===== config.mk =====
export PLATFORM = asap7
export DESIGN_NAME = dm_access_seq
export DESIGN_NICKNAME = d
export VERILOG_FILES = /design/src/rtl/dm_pkg.sv /design/src/rtl/dm_lane_merge.sv /design/src/rtl/dm_access_seq.sv
export SDC_FILE = /design/constraint.sdc
export NUM_CORES = 1
export LEC_CHECK = 0
export BUFFER_PORTS_ARGS = -buffer_cell BUFx4_ASAP7_75t_R
export CORE_MARGIN = 2
export CORE_UTILIZATION = 60
export CORNER = TC
export CTS_BUF_LIST = BUFx4_ASAP7_75t_R
export DETAILED_ROUTE_END_ITERATION = 12
export HOLD_SLACK_MARGIN = 5.0
export PLACE_DENSITY = 0.94
export SYNTH_ARGS = -nofsm -noshare
export SYNTH_HDL_FRONTEND = slang
export SYNTH_SLANG_ARGS = --single-unit

===== constraint.sdc =====
# times in ps, capacitances in fF
create_clock -name clk -period 1072 [get_ports clk]
set_input_delay 53.6 -clock clk [delete_from_list [all_inputs] [get_ports clk]]
set_output_delay 53.6 -clock clk [all_outputs]
set_load 1 [all_outputs]

===== src/rtl/dm_pkg.sv =====
// Shared encodings, FSM states and legality rules for the data-memory
// access sequencer.
package dm_pkg;

    localparam logic [2:0] DM_W  = 3'd0;
    localparam logic [2:0] DM_HS = 3'd1;
    localparam logic [2:0] DM_BS = 3'd2;
    localparam logic [2:0] DM_HU = 3'd3;
    localparam logic [2:0] DM_BU = 3'd4;

    typedef enum logic [2:0] {
        S_IDLE,
        S_READ,
        S_WAIT,
        S_WRITE,
        S_RESP
    } dm_state_t;

    // Unsigned sub-word types exist only for loads.
    function automatic logic dm_legal(
        input logic       we,
        input logic [2:0] typ,
        input logic [1:0] lo
    );
        logic ok;
        case (typ)
            DM_W:    ok = (lo == 2'b00);
            DM_HS:   ok = !lo[0];
            DM_BS:   ok = 1'b1;
            DM_HU:   ok = !lo[0] && !we;
            DM_BU:   ok = !we;
            default: ok = 1'b0;
        endcase
        return ok;
    endfunction

endpackage


===== src/rtl/dm_lane_merge.sv =====
// Byte-lane merge for sub-word stores and field extraction for loads,
// both keyed on the low two address bits.
module dm_lane_merge
    import dm_pkg::*;
(
    input  logic [2:0]  req_type,
    input  logic [1:0]  off,
    input  logic [31:0] wdata,
    input  logic [31:0] old_word,
    output logic [31:0] merged_word,
    output logic [31:0] load_ext
);

    logic [7:0]  byte_v;
    logic [15:0] half_v;

    always_comb begin
        byte_v = 8'h00;
        unique case (off)
            2'd0: byte_v = old_word[7:0];
            2'd1: byte_v = old_word[15:8];
            2'd2: byte_v = old_word[23:16];
            2'd3: byte_v = old_word[31:24];
        endcase
        half_v = off[1] ? old_word[31:16] : old_word[15:0];
    end

    always_comb begin
        merged_word = old_word;
        case (req_type)
            DM_W: merged_word = wdata;
            DM_HS, DM_HU: begin
                if (off[1]) merged_word[31:16] = wdata[15:0];
                else        merged_word[15:0]  = wdata[15:0];
            end
            DM_BS, DM_BU: begin
                unique case (off)
                    2'd0: merged_word[7:0]   = wdata[7:0];
                    2'd1: merged_word[15:8]  = wdata[7:0];
                    2'd2: merged_word[23:16] = wdata[7:0];
                    2'd3: merged_word[31:24] = wdata[7:0];
                endcase
            end
            default: merged_word = old_word;
        endcase
    end

    always_comb begin
        load_ext = 32'h0;
        case (req_type)
            DM_W:    load_ext = old_word;
            DM_HS:   load_ext = {{16{half_v[15]}}, half_v};
            DM_BS:   load_ext = {{24{byte_v[7]}}, byte_v};
            DM_HU:   load_ext = {16'h0, half_v};
            DM_BU:   load_ext = {24'h0, byte_v};
            default: load_ext = 32'h0;
        endcase
    end

endmodule


===== src/rtl/dm_access_seq.sv =====
// Sequences MIPS data-memory requests onto a single-port synchronous RAM,
// using read-modify-write for sub-word stores.
module dm_access_seq
    import dm_pkg::*;
#(
    parameter int ADDR_W = 12
) (
    input  logic              clk,
    input  logic              reset,
    input  logic              req_valid,
    output logic              req_ready,
    input  logic              req_we,
    input  logic [31:0]       req_addr,
    input  logic [2:0]        req_type,
    input  logic [31:0]       req_wdata,
    output logic              rsp_valid,
    output logic [31:0]       rsp_rdata,
    output logic              rsp_err,
    output logic              mem_en,
    output logic              mem_we,
    output logic [ADDR_W-1:0] mem_addr,
    output logic [31:0]       mem_wdata,
    input  logic [31:0]       mem_rdata
);

    dm_state_t         state;
    logic              we_q;
    logic [ADDR_W+1:0] addr_q;
    logic [2:0]        type_q;
    logic [31:0]       wdata_q;
    logic [31:0]       old_q;
    logic [31:0]       merged_word;
    logic [31:0]       load_ext;
    logic [31:0]       old_sel;
    logic              unused_addr_hi;

    assign unused_addr_hi = ^req_addr[31:ADDR_W+2];
    assign req_ready      = (state == S_IDLE) && !reset;

    // RAM data is only valid during WAIT; afterwards the captured copy is used.
    assign old_sel = (state == S_WAIT) ? mem_rdata : old_q;

    dm_lane_merge u_merge (
        .req_type    (type_q),
        .off         (addr_q[1:0]),
        .wdata       (wdata_q),
        .old_word    (old_sel),
        .merged_word (merged_word),
        .load_ext    (load_ext)
    );

    always_ff @(posedge clk or posedge reset) begin
        if (reset) begin
            state     <= S_IDLE;
            we_q      <= 1'b0;
            addr_q    <= '0;
            type_q    <= 3'd0;
            wdata_q   <= 32'h0;
            old_q     <= 32'h0;
            rsp_valid <= 1'b0;
            rsp_rdata <= 32'h0;
            rsp_err   <= 1'b0;
            mem_en    <= 1'b0;
            mem_we    <= 1'b0;
            mem_addr  <= '0;
            mem_wdata <= 32'h0;
        end else begin
            rsp_valid <= 1'b0;
            mem_en    <= 1'b0;
            mem_we    <= 1'b0;
            case (state)
                S_IDLE: begin
                    if (req_valid) begin
                        we_q      <= req_we;
                        addr_q    <= req_addr[ADDR_W+1:0];
                        type_q    <= req_type;
                        wdata_q   <= req_wdata;
                        rsp_rdata <= 32'h0;
                        rsp_err   <= 1'b0;
                        mem_addr  <= req_addr[ADDR_W+1:2];
                        if (!dm_legal(req_we, req_type, req_addr[1:0])) begin
                            rsp_err   <= 1'b1;
                            rsp_valid <= 1'b1;
                            state     <= S_RESP;
                        end else if (req_we && req_type == DM_W) begin
                            mem_en    <= 1'b1;
                            mem_we    <= 1'b1;
                            mem_wdata <= req_wdata;
                            state     <= S_WRITE;
                        end else begin
                            mem_en <= 1'b1;
                            state  <= S_READ;
                        end
                    end
                end
                S_READ: state <= S_WAIT;
                S_WAIT: begin
                    old_q <= mem_rdata;
                    if (we_q) begin
                        mem_en    <= 1'b1;
                        mem_we    <= 1'b1;
                        mem_wdata <= merged_word;
                        state     <= S_WRITE;
                    end else begin
                        rsp_rdata <= load_ext;
                        rsp_valid <= 1'b1;
                        state     <= S_RESP;
                    end
                end
                S_WRITE: begin
                    rsp_valid <= 1'b1;
                    state     <= S_RESP;
                end
                S_RESP:  state <= S_IDLE;
                default: state <= S_IDLE;
            endcase
        end
    end

endmodule


===== asap7_excerpts/config.mk =====
# From asap7/config.mk (excerpt)
# The design's config.mk overrides what is set with ?=.
export DONT_USE_CELLS          = *x1p*_ASAP7* *xp*_ASAP7*
export DONT_USE_CELLS          += SDF* ICG*
export IO_PLACER_H             ?= M4
export IO_PLACER_V             ?= M5
export PLACE_DENSITY ?= 0.60
export MIN_ROUTING_LAYER       ?= M2
export MIN_CLK_ROUTING_LAYER   ?= M4
export MAX_ROUTING_LAYER       ?= M7

===== asap7_excerpts/tech.lef =====
# From asap7/lef/asap7_tech_1x_201209.lef (excerpt)
LAYER M1
  TYPE ROUTING ;
  DIRECTION VERTICAL ;
  PITCH 0.036 ;
  WIDTH 0.018 ;
END M1
LAYER M2
  TYPE ROUTING ;
  DIRECTION HORIZONTAL ;
  WIDTH 0.018 ;
  PITCH 0.045 0.036 ;
END M2
LAYER M3
  TYPE ROUTING ;
  DIRECTION VERTICAL ;
  PITCH 0.036 ;
  WIDTH 0.018 ;
END M3
LAYER M4
  TYPE ROUTING ;
  DIRECTION HORIZONTAL ;
  PITCH 0.048 ;
  WIDTH 0.024 ;
END M4
LAYER M5
  TYPE ROUTING ;
  DIRECTION VERTICAL ;
  PITCH 0.048 ;
  WIDTH 0.024 ;
END M5
LAYER M6
  TYPE ROUTING ;
  DIRECTION HORIZONTAL ;
  PITCH 0.064 ;
  WIDTH 0.032 ;
END M6
LAYER M7
  TYPE ROUTING ;
  DIRECTION VERTICAL ;
  PITCH 0.064 ;
  WIDTH 0.032 ;
  TYPE ROUTING ;
  DIRECTION VERTICAL ;
END M7
# From asap7/lef/asap7sc7p5t_28_R_1x_220121a.lef (excerpt)
SITE asap7sc7p5t
  CLASS CORE ;
  SIZE 0.054 BY 0.270 ;
END asap7sc7p5t

===== asap7_excerpts/setRC.tcl =====
# From asap7/setRC.tcl (excerpt)
# kohm/um and fF/um, for estimates until the routed wires are extracted.
set_layer_rc -layer M2 -resistance 4.62311E-02 -capacitance 1.84542E-01
set_layer_rc -layer M3 -resistance 3.63251E-02 -capacitance 1.53955E-01
set_layer_rc -layer M4 -resistance 2.03083E-02 -capacitance 1.89434E-01
set_layer_rc -layer M5 -resistance 1.93005E-02 -capacitance 1.71593E-01
set_layer_rc -layer M6 -resistance 1.18619E-02 -capacitance 1.76146E-01
set_layer_rc -layer M7 -resistance 1.25311E-02 -capacitance 1.47030E-01
set_wire_rc -signal -resistance 3.23151E-02 -capacitance 1.73323E-01
set_wire_rc -clock -resistance 5.13971E-02 -capacitance 1.44549E-01

===== asap7_excerpts/cells.lib =====
/* Parts of the Liberty data used for synthesis and timing (excerpt, values as in the source). It
   holds, for a selection of cell families, the type with the most total area after synthesis of run
   1. Some cells of the worst setup path after synthesis of run 1 are included. Some of that path's
   arcs have their delay table, with only the index points near the path's slews and loads. Further
   tables are examples, with their first few index points only. Units and nominal conditions, the
   same in each file, are given once. Other cells, attributes and tables are omitted. */
/* asap7/lib/NLDM/asap7sc7p5t_AO_RVT_TT_nldm_211120.lib.gz */
library (asap7sc7p5t_AO_RVT_TT_nldm_211120) {
  delay_model : table_lookup;
  capacitive_load_unit (1,ff);
  leakage_power_unit : "1pW";
  time_unit : "1ps";
  voltage_unit : "1V";
  nom_temperature : 25;
  nom_voltage : 0.7;
  operating_conditions (PVT_0P7V_25C) {
    process : 1;
    temperature : 25;
    voltage : 0.7;
  }
  cell (AO221x1_ASAP7_75t_R) {
    area : 0.1458;
    leakage_power () {
      value : 116.07;
    }
    pin (Y) {
      direction : output;
      function : "(A1 * A2) + (B1 * B2) + (C)";
    }
    pin (A1) {
      direction : input;
      capacitance : 0.47191;
    }
    pin (A2) {
      direction : input;
      capacitance : 0.437606;
    }
    pin (B1) {
      direction : input;
      capacitance : 0.517836;
    }
    pin (B2) {
      direction : input;
      capacitance : 0.484954;
    }
    pin (C) {
      direction : input;
      capacitance : 0.481658;
    }
  }
}
/* asap7/lib/NLDM/asap7sc7p5t_INVBUF_RVT_TT_nldm_220122.lib.gz */
library (asap7sc7p5t_INVBUF_RVT_TT_nldm_211120) {
  lu_table_template (delay_template_7x7_x1) {
    variable_1 : input_net_transition;
    variable_2 : total_output_net_capacitance;
  }
  cell (INVx1_ASAP7_75t_R) {
    area : 0.04374;
    pin (Y) {
      direction : output;
      function : "!A";
      timing () {
        related_pin : "A";
        timing_sense : negative_unate;
        timing_type : combinational;
        cell_rise (delay_template_7x7_x1) {
          index_1 ("5, 10, 20");
          index_2 ("23.04, 46.08");
          values ( \
            "95.0852, 185.841", \
            "96.774, 187.526", \
            "100.506, 191.151" \
          );
        }
      }
    }
    pin (A) {
      direction : input;
      capacitance : 0.619928;
    }
  }
}
/* asap7/lib/NLDM/asap7sc7p5t_OA_RVT_TT_nldm_211120.lib.gz */
library (asap7sc7p5t_OA_RVT_TT_nldm_211120) {
  cell (OA21x2_ASAP7_75t_R) {
    area : 0.10206;
    leakage_power () {
      value : 177.822;
    }
    pin (Y) {
      direction : output;
      function : "(A1 * B) + (A2 * B)";
    }
    pin (A1) {
      direction : input;
      capacitance : 0.554684;
    }
    pin (A2) {
      direction : input;
      capacitance : 0.584891;
    }
    pin (B) {
      direction : input;
      capacitance : 0.572654;
    }
  }
}
/* asap7/lib/NLDM/asap7sc7p5t_SEQ_RVT_TT_nldm_220123.lib */
library (asap7sc7p5t_SEQ_RVT_TT_nldm_220123) {
  power_lut_template (passive_power_template_7x1) {
    variable_1 : input_transition_time;
  }
  cell (DFFASRHQNx1_ASAP7_75t_R) {
    area : 0.37908;
    leakage_power () {
      value : 288.555;
    }
    pin (QN) {
      direction : output;
      function : "IQN";
    }
    pin (CLK) {
      direction : input;
      capacitance : 0.462899;
      internal_power () {
        when : "(!D * !RESETN * !SETN * !QN)";
        rise_power (passive_power_template_7x1) {
          index_1 ("5, 10, 20");
          values ( \
            "0.267014, 0.264108, 0.259228" \
          );
        }
      }
    }
    pin (D) {
      direction : input;
      capacitance : 0.561679;
    }
    pin (RESETN) {
      direction : input;
      capacitance : 0.73979;
    }
    pin (SETN) {
      direction : input;
      capacitance : 1.07945;
    }
    ff (IQN,IQNN) {
      clear : "!SETN";
      clocked_on : "CLK";
      next_state : "!D";
      preset : "!RESETN";
    }
  }
}
/* asap7/lib/NLDM/asap7sc7p5t_SIMPLE_RVT_TT_nldm_211120.lib.gz */
library (asap7sc7p5t_SIMPLE_RVT_TT_nldm_211120) {
  lu_table_template (delay_template_7x7_x1) {
    variable_1 : input_net_transition;
    variable_2 : total_output_net_capacitance;
  }
  cell (AND4x1_ASAP7_75t_R) {
    area : 0.10206;
    pin (Y) {
      direction : output;
      function : "(A * B * C * D)";
      timing () {
        related_pin : "D";
        timing_sense : positive_unate;
        timing_type : combinational;
        cell_rise (delay_template_7x7_x1) {
          index_1 ("160, 320");
          index_2 ("0.72, 1.44");
          values ( \
            "44.3207, 48.7929", \
            "52.2976, 57.1565" \
          );
        }
      }
    }
    pin (A) {
      direction : input;
      capacitance : 0.59462;
    }
    pin (B) {
      direction : input;
      capacitance : 0.552521;
    }
    pin (C) {
      direction : input;
      capacitance : 0.549304;
    }
    pin (D) {
      direction : input;
      capacitance : 0.567779;
    }
  }
}

After elaboration in Yosys (flattened, before gate mapping)
Index checks and enable logic that the tools add are counted.

storage, ports and cells
  flip-flop bits (word level) = 153
  bits of input ports = 103
  output and inout bits = 81
  word-level logic and storage cells = 88

operators by class
  eq/ne operators = 19
  mux-type cells = 39
  reductions and logical operators = 17

operators by type and width
  operator              count
  $mux W32              7
  $pmux W32 S5          1
  $pmux W32 S2          2
  $pmux W32 S3          1
  $mux W16              3
  $mux W8               4
  $pmux W8 S4           1
  $eq A3 B2 Y1 const B  6
  $pmux W3 S4           1
  $mux W1               11
  $eq A3 B1 Y1 const B  3
  $logic_not A3 Y1      3
  $mux W3               3
  $eq A3 B3 Y1 const B  2
  $ne A2 B2 Y1 const B  3
  $pmux W1 S5           1
  $reduce_and A5 Y1     1
  $eq A2 B2 Y1 const B  2
  $logic_not A2 Y1      2
  $ne A2 B1 Y1 const B  2
  $pmux W1 S2           2
  $reduce_or A2 Y1      2
  $logic_and A1 B1 Y1   3
  $logic_not A1 Y1      3
  6 further kinds       6

Logic depth before layout (Yosys ltp)
Gate-level depths: netlist of run 1.

  depth after elaboration = 8
  depth in mapped cells = 8
  gate-level depth less buffers = 7

Cells and area by module
From an unflattened synthesis of run 1, not the netlist that was laid out.

second synthesis, totals
  cell total of the unflattened synthesis = 903
  area, all modules = 125.490 um2

modules (own cells, without submodules)
  module         times used  cells each  area each (um2)  sequential area each (um2)
  dm_access_seq  1           676         100.194          57.999
  dm_lane_merge  1           227         25.296           0.000

Worst setup path after synthesis of run 1
OpenSTA, ideal clock, no wires.

  path type = input to output
  from = in reset
  to = out req_ready
  arrival = 488.9 ps
  data required time = 1018.4 ps
  slack = 529.5 ps
  cell stages on the path = 2
  buffers on the path = 0
  cells stage by stage = INVx1 AND4x1

between the ends
  longest elaborated chain between the ends = 2

ends and longest elaborated chain
  what                               RTL line             source
  start: declaration                 dm_access_seq.sv:9   input logic reset,
  $logic_not A1 Y1 (no source line)  -
  $logic_and A1 B1 Y1                dm_access_seq.sv:38  assign req_ready = (state == S_IDLE) && !reset;
  end: declaration                   dm_access_seq.sv:11  output logic req_ready,

Every way passes these cells.

Final worst setup path of run 1
  from = reg state[2]
  to = reg mem_wdata[5]

between the ends
  longest elaborated chain between the ends = 6
  elaborated cells between the ends (all ways) = 14

ends and longest elaborated chain
  what                                        RTL line                                  source
  start: declaration                          dm_access_seq.sv:26                       dm_state_t state;
  start signal: assignment                    dm_access_seq.sv:54                       state <= S_IDLE;
  start signal: assignment                    dm_access_seq.sv:84                       state <= S_RESP;
  start signal: assignment                    dm_access_seq.sv:89                       state <= S_WRITE;
  $eq A3 B2 Y1                                dm_access_seq.sv:41, dm_access_seq.sv:71
  $mux W32                                    -
  $mux W8 / $mux W16 (equally long branches)  dm_lane_merge.sv:37, dm_lane_merge.sv:33
  $pmux W32 S3                                dm_lane_merge.sv:30                       case (req_type)
  $mux W32                                    dm_access_seq.sv:99                       if (we_q) begin
  $pmux W32 S2                                dm_access_seq.sv:71                       case (state)
  end signal: assignment                      dm_access_seq.sv:88                       mem_wdata <= req_wdata;
  end signal: assignment                      dm_access_seq.sv:102                      mem_wdata <= merged_word;
  end: declaration                            dm_access_seq.sv:22                       output logic [31:0] mem_wdata,

Parallel ways exist; a longest one is shown, timed or not. The select of a mux whose other input is x is not followed.
A chain may end at the register's enable or synchronous reset.

Cells and area after synthesis of run 1, for the excerpt's cell types
instances and area
  cell              count  area of all instances (um2)
  DFFASRHQNx1       121    45.869
  OA21x2            96     9.798
  AO221x1           39     5.686
  INVx1             123    5.380
  AND4x1            2      0.204
  other types (33)  338    34.715
  all cells         719    101.652

Worst setup path after synthesis of run 1, arc by arc
OpenSTA, ideal clock, no wires.

launch
  path type = input to output
  input arrival = 53.6 ps

arcs
  cell    timing arc  transitions  input slew (ps)  fanout  load (fF)  arc delay (ps)  arrival at the output (ps)
  INVx1   A->Y        fall->rise   0.0              122     90.08      357.5           411.1
  AND4x1  D->Y        rise->rise   785.0            1       1.00       77.8            488.9

at the end point
  arrival = 488.9 ps
  data required time = 1018.4 ps
  slack = 529.5 ps

==> impl_metrics.py, run 1 <==
metrics = {
    "setup_path": {
        "cp_top_family": "buffers and inverters",
        "start_kind": "flip-flop",
        "critPathKind": "reg -> reg",
        "cpPeakStageDelay_ps": 85,
        "path_buf_inv": 2,
        "path_max_fanout": 37,
        "worst_ep_arrival_time_ps": 546,
        "required_ps": 1140,
        "end_kind": "flip-flop",
        "path_cells": "NAND2x1 > BUFx3 > AO21x2 > INVx3 > OA21x2 > AO22x2",
        "slowest_stage": "NAND2x1",
    },
    "synth": {
        "synth.top_cell.area_share_pct": 45.1,
        "netlist_area_um2": 102,
        "synth_ff_type": "DFFASRHQNx1",
        "synth_cells": 719,
        "ys_types": 38,
        "yosysWarnings": 1,
        "syn_avg_cell_area_um2": 0.141,
        "async_reset_ff_share_pct": 100,
        "synth.area.top_cells": "DFFASRHQNx1 (45%), OA21x2 (9.6%), AO221x1 (5.6%), OR3x1 (5.4%), INVx1 (5.3%)",
        "yosysTopAreaCell": "DFFASRHQNx1",
        "yosysSeqAreaShare_pct": 45.1,
        "synth_seq_cells": 121,
    },
    "clock_network": {
        "post_cts_resized": 0,
        "h-tree-depth": 4,
        "clk_path_buf_depth": 2,
        "clkLatencyLatePin_ps": 75,
        "clock-sinks": 121,
        "cts-buffers-inserted": 17,
        "path_clk_slew_ps": 22,
        "cts-root-buf": "BUFx4",
        "cts_tree": "built",
    },
    "final_layout": {
        "final_common_cell": "BUFx4",
        "layout.cells.non_filler": 1077,
        "areaGrowthSynthToFinish_pct": 22.6,
        "n_antenna_cell": 0,
        "drive_gt1_share_pct": 37.4,
        "final_net_count": 1074,
        "final_cell_mix": "BUFx4 (182), INVx1 (122), DFFASRHQNx1 (121), TIEHIx1 (121), OA21x2 (96)",
    },
    "floorplan": {
        "start_util_pct": 61.8,
        "die_h_um": 17.0,
        "rows": 47,
        "io-pin-count": 184,
        "die_x_um": 17.0,
        "dieArea_um2": 290,
        "core_area_um2": 164,
    },
    "detailed_routing": {
        "post_drt_wl_per_cell_um": 2.55,
        "firstDrtPassIters": 5,
        "routed-via-count": 8531,
        "drt_iter0_markers": 386,
        "ant_nets": 0,
        "wl_mm": 2.75,
        "drc": 0,
        "viasPerCell": 7.92,
    },
    "power_and_ir_drop": {
        "share_seq_of_total_power_pct": 33.3,
        "p_switching_uw": 280,
        "pwr-share-clk_pct": 11.6,
        "power_frac_comb_pct": 55.0,
        "sw_frac_of_total_pct": 40.0,
        "p_int_uw": 420,
        "leakagePower_uw": 0.0913,
        "vdd_drop_max_mv": 1.63,
        "powerDensity_nw_per_um2": 5620,
    },
    "status": {
        "status": "complete, no violations",
    },
    "place": {
        "dp.cells": 1045,
        "dp_slack_ps": 609,
        "io_buffer_count": 165,
        "gp_congestion": 0.610,
        "hpwl_mm": 2.06,
    },
    "sta": {
        "setup_violations": 0,
        "slew_headroom_pct": 18.2,
        "drv_slew": 0,
        "setup_tns_ps": 0,
        "fin_ws_ps": 594,
        "worst_pin_slew_ps": 262,
        "fmax_mhz": 2090,
        "fin_crit_sh_pct": 44.6,
        "period_needed_ps": 478,
        "hold_viol_final": 0,
        "grt_setup_unrepaired": "no",
        "fin_skew_ps": 4.75,
    },
    "global_routing": {
        "grt_pass1_vias": 7326,
        "grt_max_degree": 68,
        "grt_pass1_wl_mm": 4.09,
        "grt_usage_pct": 11.3,
        "grt_overflow_total": 0,
    },
    "worst_hold_path": {
        "min-delay-path-class": "in -> reg",
    },
    "flow_run": {
        "maxCapViolations": 0,
    },
}
==> sequential cells by signal (all words and copies together), names as in the netlist <==
name,flops
we_q,1
state,3
mem_addr,12
type_q,3
addr_q,2
mem_we,1
wdata_q,32
rsp_valid,1
mem_en,1
mem_wdata,32
rsp_rdata,32
rsp_err,1
==> repair_timing <==
action / CTS / global route
setup buffers: 0 / 0
hold buffers: 0 / 1
endpoints found under the hold margin: 0 / 1
==> power by group through the flow <==
| stage | clock network, µW | registers [µW] | logic [µW] |
|---|---|---|---|
| after floorplan | 0 | 221 | 316 |
| after global placement | 0 | 235 | 377 |
| after detailed placement | 0 | 237 | 381 |
| after CTS | 81.3 | 233 | 382 |
| after global routing | 85.6 | 236 | 400 |
| final | 81.6 | 234 | 385 |
==> worst min-delay path, delay by kind of cell <==
kind / cells / cell delay (ps)
AO/OA/AOI/OAI: 2 / 23
buffers and inverters: 1 / 23
==> cell usage after synthesis, types with 3 or more instances <==
library cell and n:
AO22x1 5, AOI211x1 4, AO21x1 51, NOR3x1 8
NAND2x1 10, OAI21x1 6, OR3x1 63, AO32x1 39
OA21x2 96, AND2x2 18, INVx1 123, BUFx2 45
AND3x1 9, NOR2x1 7, OAI22x1 4, DFFASRHQNx1 121
OR2x2 5, BUFx4f 3, AO221x1 39, BUFx3 6
OA211x2 11, AO22x2 24
==> kinds of logic (layout without fill, tap and decap cells) <==
family                    Yosys count  count (layout)  synth area share, %
AOI/OAI and AO/OA                 286             286                 32.6
buffers and inverters             183             327                 10.3
and+or+nand+nor                   127             127                 11.8
DFF                               121             121                 45.1
other                               1             121               0.0430
xor gates and xnor gates            1               1                0.158
==> layout make-up <==
cell class                 instances  area [µm²]
clock buffer                      17        1.74
multi-input combinational        414        45.3
fill                             822        39.8
clock inverter                    14       0.875
inverter                         125        5.54
tie                              121        5.29
tap                               94        2.74
sequential                       121        45.9
timing repair buffer             171        17.4
==> stage by stage <==
stage	hold slack (ps)	power, µW	utilization, %	instance area [µm²]
6_report	10.2	701	75.8	125
5_1_grt	6.24	722	75.8	125
4_1_cts	8.41	696	75.8	125
3_5_place_dp	57.7	617	74.2	122
3_3_place_gp	57.1	612	74.2	122
2_1_floorplan	55.0	537	-	107
==> per-layer routing <==
metal | GRT usage [%] | wire length [µm]
M2 | 25.2 | 779
M3 | 20.7 | 1220
M4 | 4.86 | 544
M5 | 4.86 | 196
M6 | 0 | 1
M7 | 0.119 | 3
==> path summary, 6_finish.rpt <==
kind / from / to / slack [ps] / cells past startpoint
worst max-delay path: state[2] / mem_wdata[5] / 594 / 6
worst min-delay path: req_wdata[12] / mem_wdata[12] / 10 / 3
worst max register to register: state[2] / mem_wdata[5] / 594 / 6
worst min register to register: mem_wdata[8] / mem_wdata[8] / 58 / 1
max in group asynchronous: reset / rsp_rdata[24] / 876 / 3
min in group asynchronous: reset / mem_addr[1] / 11 / 2
Power figures use the tool's default switching activity.
==> run 2: changes to the inputs <==
CORE_UTILIZATION = 57   (was 60)
PLACE_DENSITY = 0.9   (was 0.94)
clock period = 460 ps   (was 1072 ps; I/O delays follow)
==> run 2 against run 1 <==
Worst setup slack got worse by 510 ps. Design area increased by 6.1%. Highest routed layer is now M6. Power increased by 140%. Die area increased by 4.0%. Routed wire length increased by 8.0%. Sequential cell count unchanged. Critical path depth decreased by 1. Worst hold slack got worse by 0.58 ps. Sequential share of layout area decreased by 2.1 points.
==> impl_metrics.py, run 2 (same netlist as run 1, synthesis figures left out) <==
metrics = {
    "setup_path": {
        "cp_top_family": "simple AND/OR/NAND/NOR gates",
        "critPathKind": "reg -> reg",
        "cpPeakStageDelay_ps": 97,
        "path_buf_inv": 0,
        "reg2reg_from": "state[2]",
        "start_kind": "flip-flop",
        "startpoint": "state[2]",
        "worst_ep_arrival_time_ps": 432,
        "path_max_fanout": 32,
        "end_kind": "flip-flop",
        "required_ps": 514,
        "slowest_stage": "NOR2x1",
        "crit_path_frequent_cell": "NOR2x1",
        "path_cells": "NAND2x1 > NOR2x1 > AND2x2 > NOR2x1 > AO32x1",
    },
    "sta": {
        "setup_tns_ps": 0,
        "fin_ws_ps": 81.7,
        "fin_skew_ps": 4.46,
        "fmax_mhz": 2640,
        "grt_setup_unrepaired": "no",
        "worst_pin_slew_ps": 202,
        "hold_viol_final": 0,
        "fin_crit_sh_pct": 82.2,
        "slew_headroom_pct": 37.0,
        "setup_violations": 0,
        "drv_slew": 0,
        "period_needed_ps": 378,
    },
    "power_and_ir_drop": {
        "vdd_drop_max_mv": 4.79,
        "powerDensity_nw_per_um2": 12800,
        "finalPower_uw": 1700,
        "p_int_uw": 1030,
        "sw_frac_of_total_pct": 39.2,
        "leakagePower_uw": 0.0990,
        "pwr-share-clk_pct": 12.0,
        "power_frac_comb_pct": 57.0,
        "share_seq_of_total_power_pct": 30.9,
        "p_switching_uw": 666,
    },
    "floorplan": {
        "io-pin-count": 184,
        "dieArea_um2": 301,
        "start_util_pct": 59.0,
        "rows": 48,
        "core_area_um2": 172,
        "die_h_um": 17.4,
        "die_x_um": 17.4,
    },
    "final_layout": {
        "layout.cells.non_filler": 1176,
        "top_regs": "mem_wdata x32, rsp_rdata x32, wdata_q x32",
        "drive_gt1_share_pct": 43.1,
        "final_common_cell": "BUFx4",
        "n_antenna_cell": 0,
        "final_net_count": 1172,
        "areaGrowthSynthToFinish_pct": 30.1,
        "final_cell_mix": "BUFx4 (189), INVx1 (122), DFFASRHQNx1 (121), TIEHIx1 (121), OA21x2 (96)",
    },
    "status": {
        "status": "complete, no violations",
    },
    "detailed_routing": {
        "ant_nets": 0,
        "drc": 0,
        "wl_mm": 2.97,
        "firstDrtPassIters": 6,
        "post_drt_wl_per_cell_um": 2.53,
        "drt_iter0_markers": 384,
        "routed-via-count": 9178,
        "viasPerCell": 7.80,
    },
    "global_routing": {
        "grt_usage_pct": 11.6,
        "use_m4_pct": 4.97,
        "grt_max_degree": 66,
        "top_usage_layer": "M2",
        "use_m3_pct": 23.3,
        "use_m2_pct": 25.1,
        "grt_overflow_total": 0,
        "grt_pass1_wl_mm": 4.46,
        "grt_pass1_vias": 7883,
    },
    "place": {
        "dp.cells": 1053,
        "dp_slack_ps": 90.5,
        "gp_congestion": 0.615,
        "hpwl_mm": 2.08,
        "io_buffer_count": 165,
    },
    "clock_network": {
        "clk_path_buf_depth": 2,
        "clkLatencyLatePin_ps": 74,
        "path_clk_slew_ps": 21,
        "cts_tree": "built",
        "cts-root-buf": "BUFx4",
        "post_cts_resized": 0,
        "cts-buffers-inserted": 17,
        "holdBufCountCts": 90,
        "clock-sinks": 121,
        "h-tree-depth": 4,
        "post-cts-setup-buffers": 0,
    },
    "worst_hold_path": {
        "min-delay-path-class": "in -> reg",
        "worstHoldStart": "mem_rdata[11]",
    },
    "flow_run": {
        "maxCapViolations": 0,
    },
}
run 2: cell types whose count changed in the layout (fill, tap and decap cells not counted), sizes merged:
| cell | previous run | this run |
|---|---|---|
| INV | 139 | 131 |
| BUF | 188 | 293 |
run 2: stage by stage:
stage               instance area (µm²)  utilization (%)  hold slack [ps]
floorplan                           107                -             30.5
global placement                    123             71.2             56.9
detailed placement                  123             71.2             57.5
CTS                                 132             76.7             6.06
global route                        132             76.8             5.61
finish                              132             76.8             9.60
run 2: tightest hold or removal path, cell delays in order:
cell and delay [ps]:
BUFx4 25, AO221x1 26, AO32x1 25
run 2: metal layers:
metal / share of wire (%) / wire [µm]
M4: 18 / 546
M6: 0.067 / 2
M7: 0 / 0
M3: 48 / 1440
M2: 28 / 846
M5: 4.5 / 134
run 2: cell type report:
class / count / area, µm²
clock buffers: 24 / 2.45
repair buffers: 269 / 24.6
multi-input cells: 414 / 45.3
inverters: 125 / 5.54
flip-flops and latches: 121 / 45.9
well taps: 96 / 2.80
clock inverters: 6 / 0.365
fillers: 766 / 39.9
tie cells: 121 / 5.29
run 2: worst paths after layout:
kind / end / slack (ps) / cells after the start
max in group asynchronous: rsp_rdata[25] / 296 / 5
min in group asynchronous: mem_addr[11] / 17 / 4
min: rsp_rdata[11] / 10 / 3
min reg2reg: rsp_rdata[14] / 67 / 2
max reg2reg: rsp_rdata[30] / 82 / 5
max: rsp_rdata[30] / 82 / 5
run 2: power by group through the flow:
stage	clock network [µW]	registers, µW	logic [µW]
2_1_floorplan	0	513	737
3_3_place_gp	0	528	906
3_5_place_dp	0	531	915
4_1_cts	204	523	953
5_1_grt	215	530	1000
6_report	204	525	968
==> run 3: changes to the inputs <==
clock period = 370 ps   (was 460 ps; I/O delays follow)
==> run 3 against run 2 <==
Sequential cell count unchanged. Worst setup slack lost 52 ps. Critical path depth is 2 higher. Die area is the same. Via count is 1.5% higher. Sequential share of layout area is 0.83 points lower. Count of clock-buffer cells in the layout decreased by 7. Critical path type unchanged. Critical endpoint is now mem_wdata[12]. Largest cell class unchanged. Largest power group unchanged.
==> impl_metrics.py, run 3 (same netlist as run 1, synthesis figures left out) <==
metrics = {
    "clock_network": {
        "h-tree-depth": 4,
        "post_cts_resized": 0,
        "cts_tree": "built",
        "holdBufCountCts": 102,
        "clk_path_buf_depth": 2,
        "post-cts-setup-buffers": 0,
        "path_clk_slew_ps": 24,
        "clkLatencyLatePin_ps": 75,
        "clock-sinks": 121,
        "cts-buffers-inserted": 17,
        "cts-root-buf": "BUFx4",
    },
    "final_layout": {
        "design_area_um2": 135,
        "final_net_count": 1213,
        "drive_gt1_share_pct": 45.2,
        "final_cell_mix": "BUFx4 (182), BUFx2 (127), INVx1 (122)",
        "areaGrowthSynthToFinish_pct": 33.2,
        "n_antenna_cell": 0,
        "final_common_cell": "BUFx4",
        "top_regs": "mem_wdata x32, rsp_rdata x32, wdata_q x32",
        "layout.cells.non_filler": 1219,
    },
    "power_and_ir_drop": {
        "sw_frac_of_total_pct": 40.1,
        "finalPower_uw": 2140,
        "leakagePower_uw": 0.102,
        "pwr-share-clk_pct": 11.9,
        "p_switching_uw": 860,
        "power_frac_comb_pct": 58.0,
        "share_seq_of_total_power_pct": 30.1,
        "powerDensity_nw_per_um2": 15800,
        "vdd_drop_max_mv": 6.17,
        "p_int_uw": 1280,
    },
    "place": {
        "place_area_um2": 123,
        "dp.cells": 1060,
        "hpwl_mm": 2.06,
        "gp_congestion": 0.608,
        "io_buffer_count": 165,
    },
    "floorplan": {
        "core_area_um2": 172,
        "rows": 48,
        "die_x_um": 17.4,
        "die_h_um": 17.4,
        "dieArea_um2": 301,
        "io-pin-count": 184,
        "start_util_pct": 59.0,
    },
    "global_routing": {
        "grt_pass1_vias": 8173,
        "grt_max_degree": 122,
        "grt_pass1_wl_mm": 4.55,
        "grt_overflow_total": 0,
        "grt_usage_pct": 11.7,
    },
    "sta": {
        "grt_setup_unrepaired": "no",
        "setup_tns_ps": 0,
        "fin_crit_sh_pct": 92.0,
        "worst_pin_slew_ps": 195,
        "hold_viol_final": 0,
        "slew_headroom_pct": 39.1,
        "fin_skew_ps": 4.85,
        "setup_violations": 0,
        "fmax_mhz": 2940,
        "period_needed_ps": 340,
        "drv_slew": 0,
        "hold_slack_ps": 7.65,
    },
    "detailed_routing": {
        "viasPerCell": 7.64,
        "routed-via-count": 9318,
        "wl_mm": 3.05,
        "drt_iter0_markers": 432,
        "post_drt_wl_per_cell_um": 2.50,
        "m4WireLength_um": 567,
        "wl_m2_um": 850,
        "drc": 0,
        "ant_nets": 0,
        "firstDrtPassIters": 4,
        "dr_wl_m3_mm": 1.48,
    },
    "flow_run": {
        "maxCapViolations": 0,
    },
    "setup_path": {
        "path_cells": "INVx1 > BUFx3 > NAND2x1 > AO21x1 > AOI211x1 > OAI22x1 > BUFx2",
        "slowest_stage": "DFFASRHQNx1",
        "start_kind": "flip-flop",
        "path_buf_inv": 3,
        "cpPeakStageDelay_ps": 87,
        "cp_top_family": "buffers and inverters",
        "path_max_fanout": 10,
        "critPathKind": "reg -> reg",
        "required_ps": 427,
        "end_kind": "flip-flop",
        "worst_ep_arrival_time_ps": 398,
    },
    "status": {
        "status": "complete, no violations",
    },
    "worst_hold_path": {
        "min-delay-path-class": "in -> reg",
    },
}
[run 3: through the flow]
step | setup WS [ps] | util, %
after floorplan | 94.9 | -
after global placement | 44.1 | 71.6
after detailed placement | 39.8 | 71.6
after CTS | 38.4 | 77.6
after global routing | 22.2 | 78.7
final | 29.6 | 78.7
[run 3: worst paths after layout]
kind | from | to | slack [ps] | depth (start not counted)
hold reg to reg | rsp_rdata[18] | rsp_rdata[18] | 67 | 2
hold / removal | req_addr[12] | mem_addr[10] | 8 | 4
setup reg to reg | addr_q[0] | mem_wdata[12] | 30 | 7
max in group asynchronous | reset | rsp_rdata[21] | 287 | 5
setup / recovery | addr_q[0] | mem_wdata[12] | 30 | 7
min in group asynchronous | reset | mem_addr[4] | 11 | 5
[run 3: area by class of cell]
class | instances | area (µm²)
Clock buffer | 17 | 1.74
Fill cell | 730 | 36.7
Timing Repair Buffer | 310 | 27.8
Multi-Input combinational cell | 414 | 45.3
Inverter | 125 | 5.54
Tap cell | 96 | 2.80
Tie cell | 121 | 5.29
Clock inverter | 15 | 1.09
Sequential cell | 121 | 45.9
[run 3: metal layers]
| layer | up-vias | global-route usage, % | part of all wire (%) |
|---|---|---|---|
| M6 | 0 | 0 | 0 |
| M1 | 3233 | - | - |
| M2 | 4816 | 26.3 | 28 |
| M7 | - | 0 | 0 |
| M3 | 1109 | 22.7 | 48 |
| M4 | 160 | 4.70 | 19 |
| M5 | 0 | 3.85 | 5.1 |
[run 3: power groups by stage]
stage | clock (µW) | combinational [µW] | sequential, µW
6_report | 255 | 1240 | 645
5_1_grt | 267 | 1290 | 653
4_1_cts | 253 | 1210 | 643
3_5_place_dp | 0 | 1160 | 654
3_3_place_gp | 0 | 1150 | 649
2_1_floorplan | 0 | 916 | 638
[run 3: worst min-delay path, cell delays in order]
cell	delay, ps
BUFx2	15
BUFx4	24
OR3x1	26
OA21x2	17
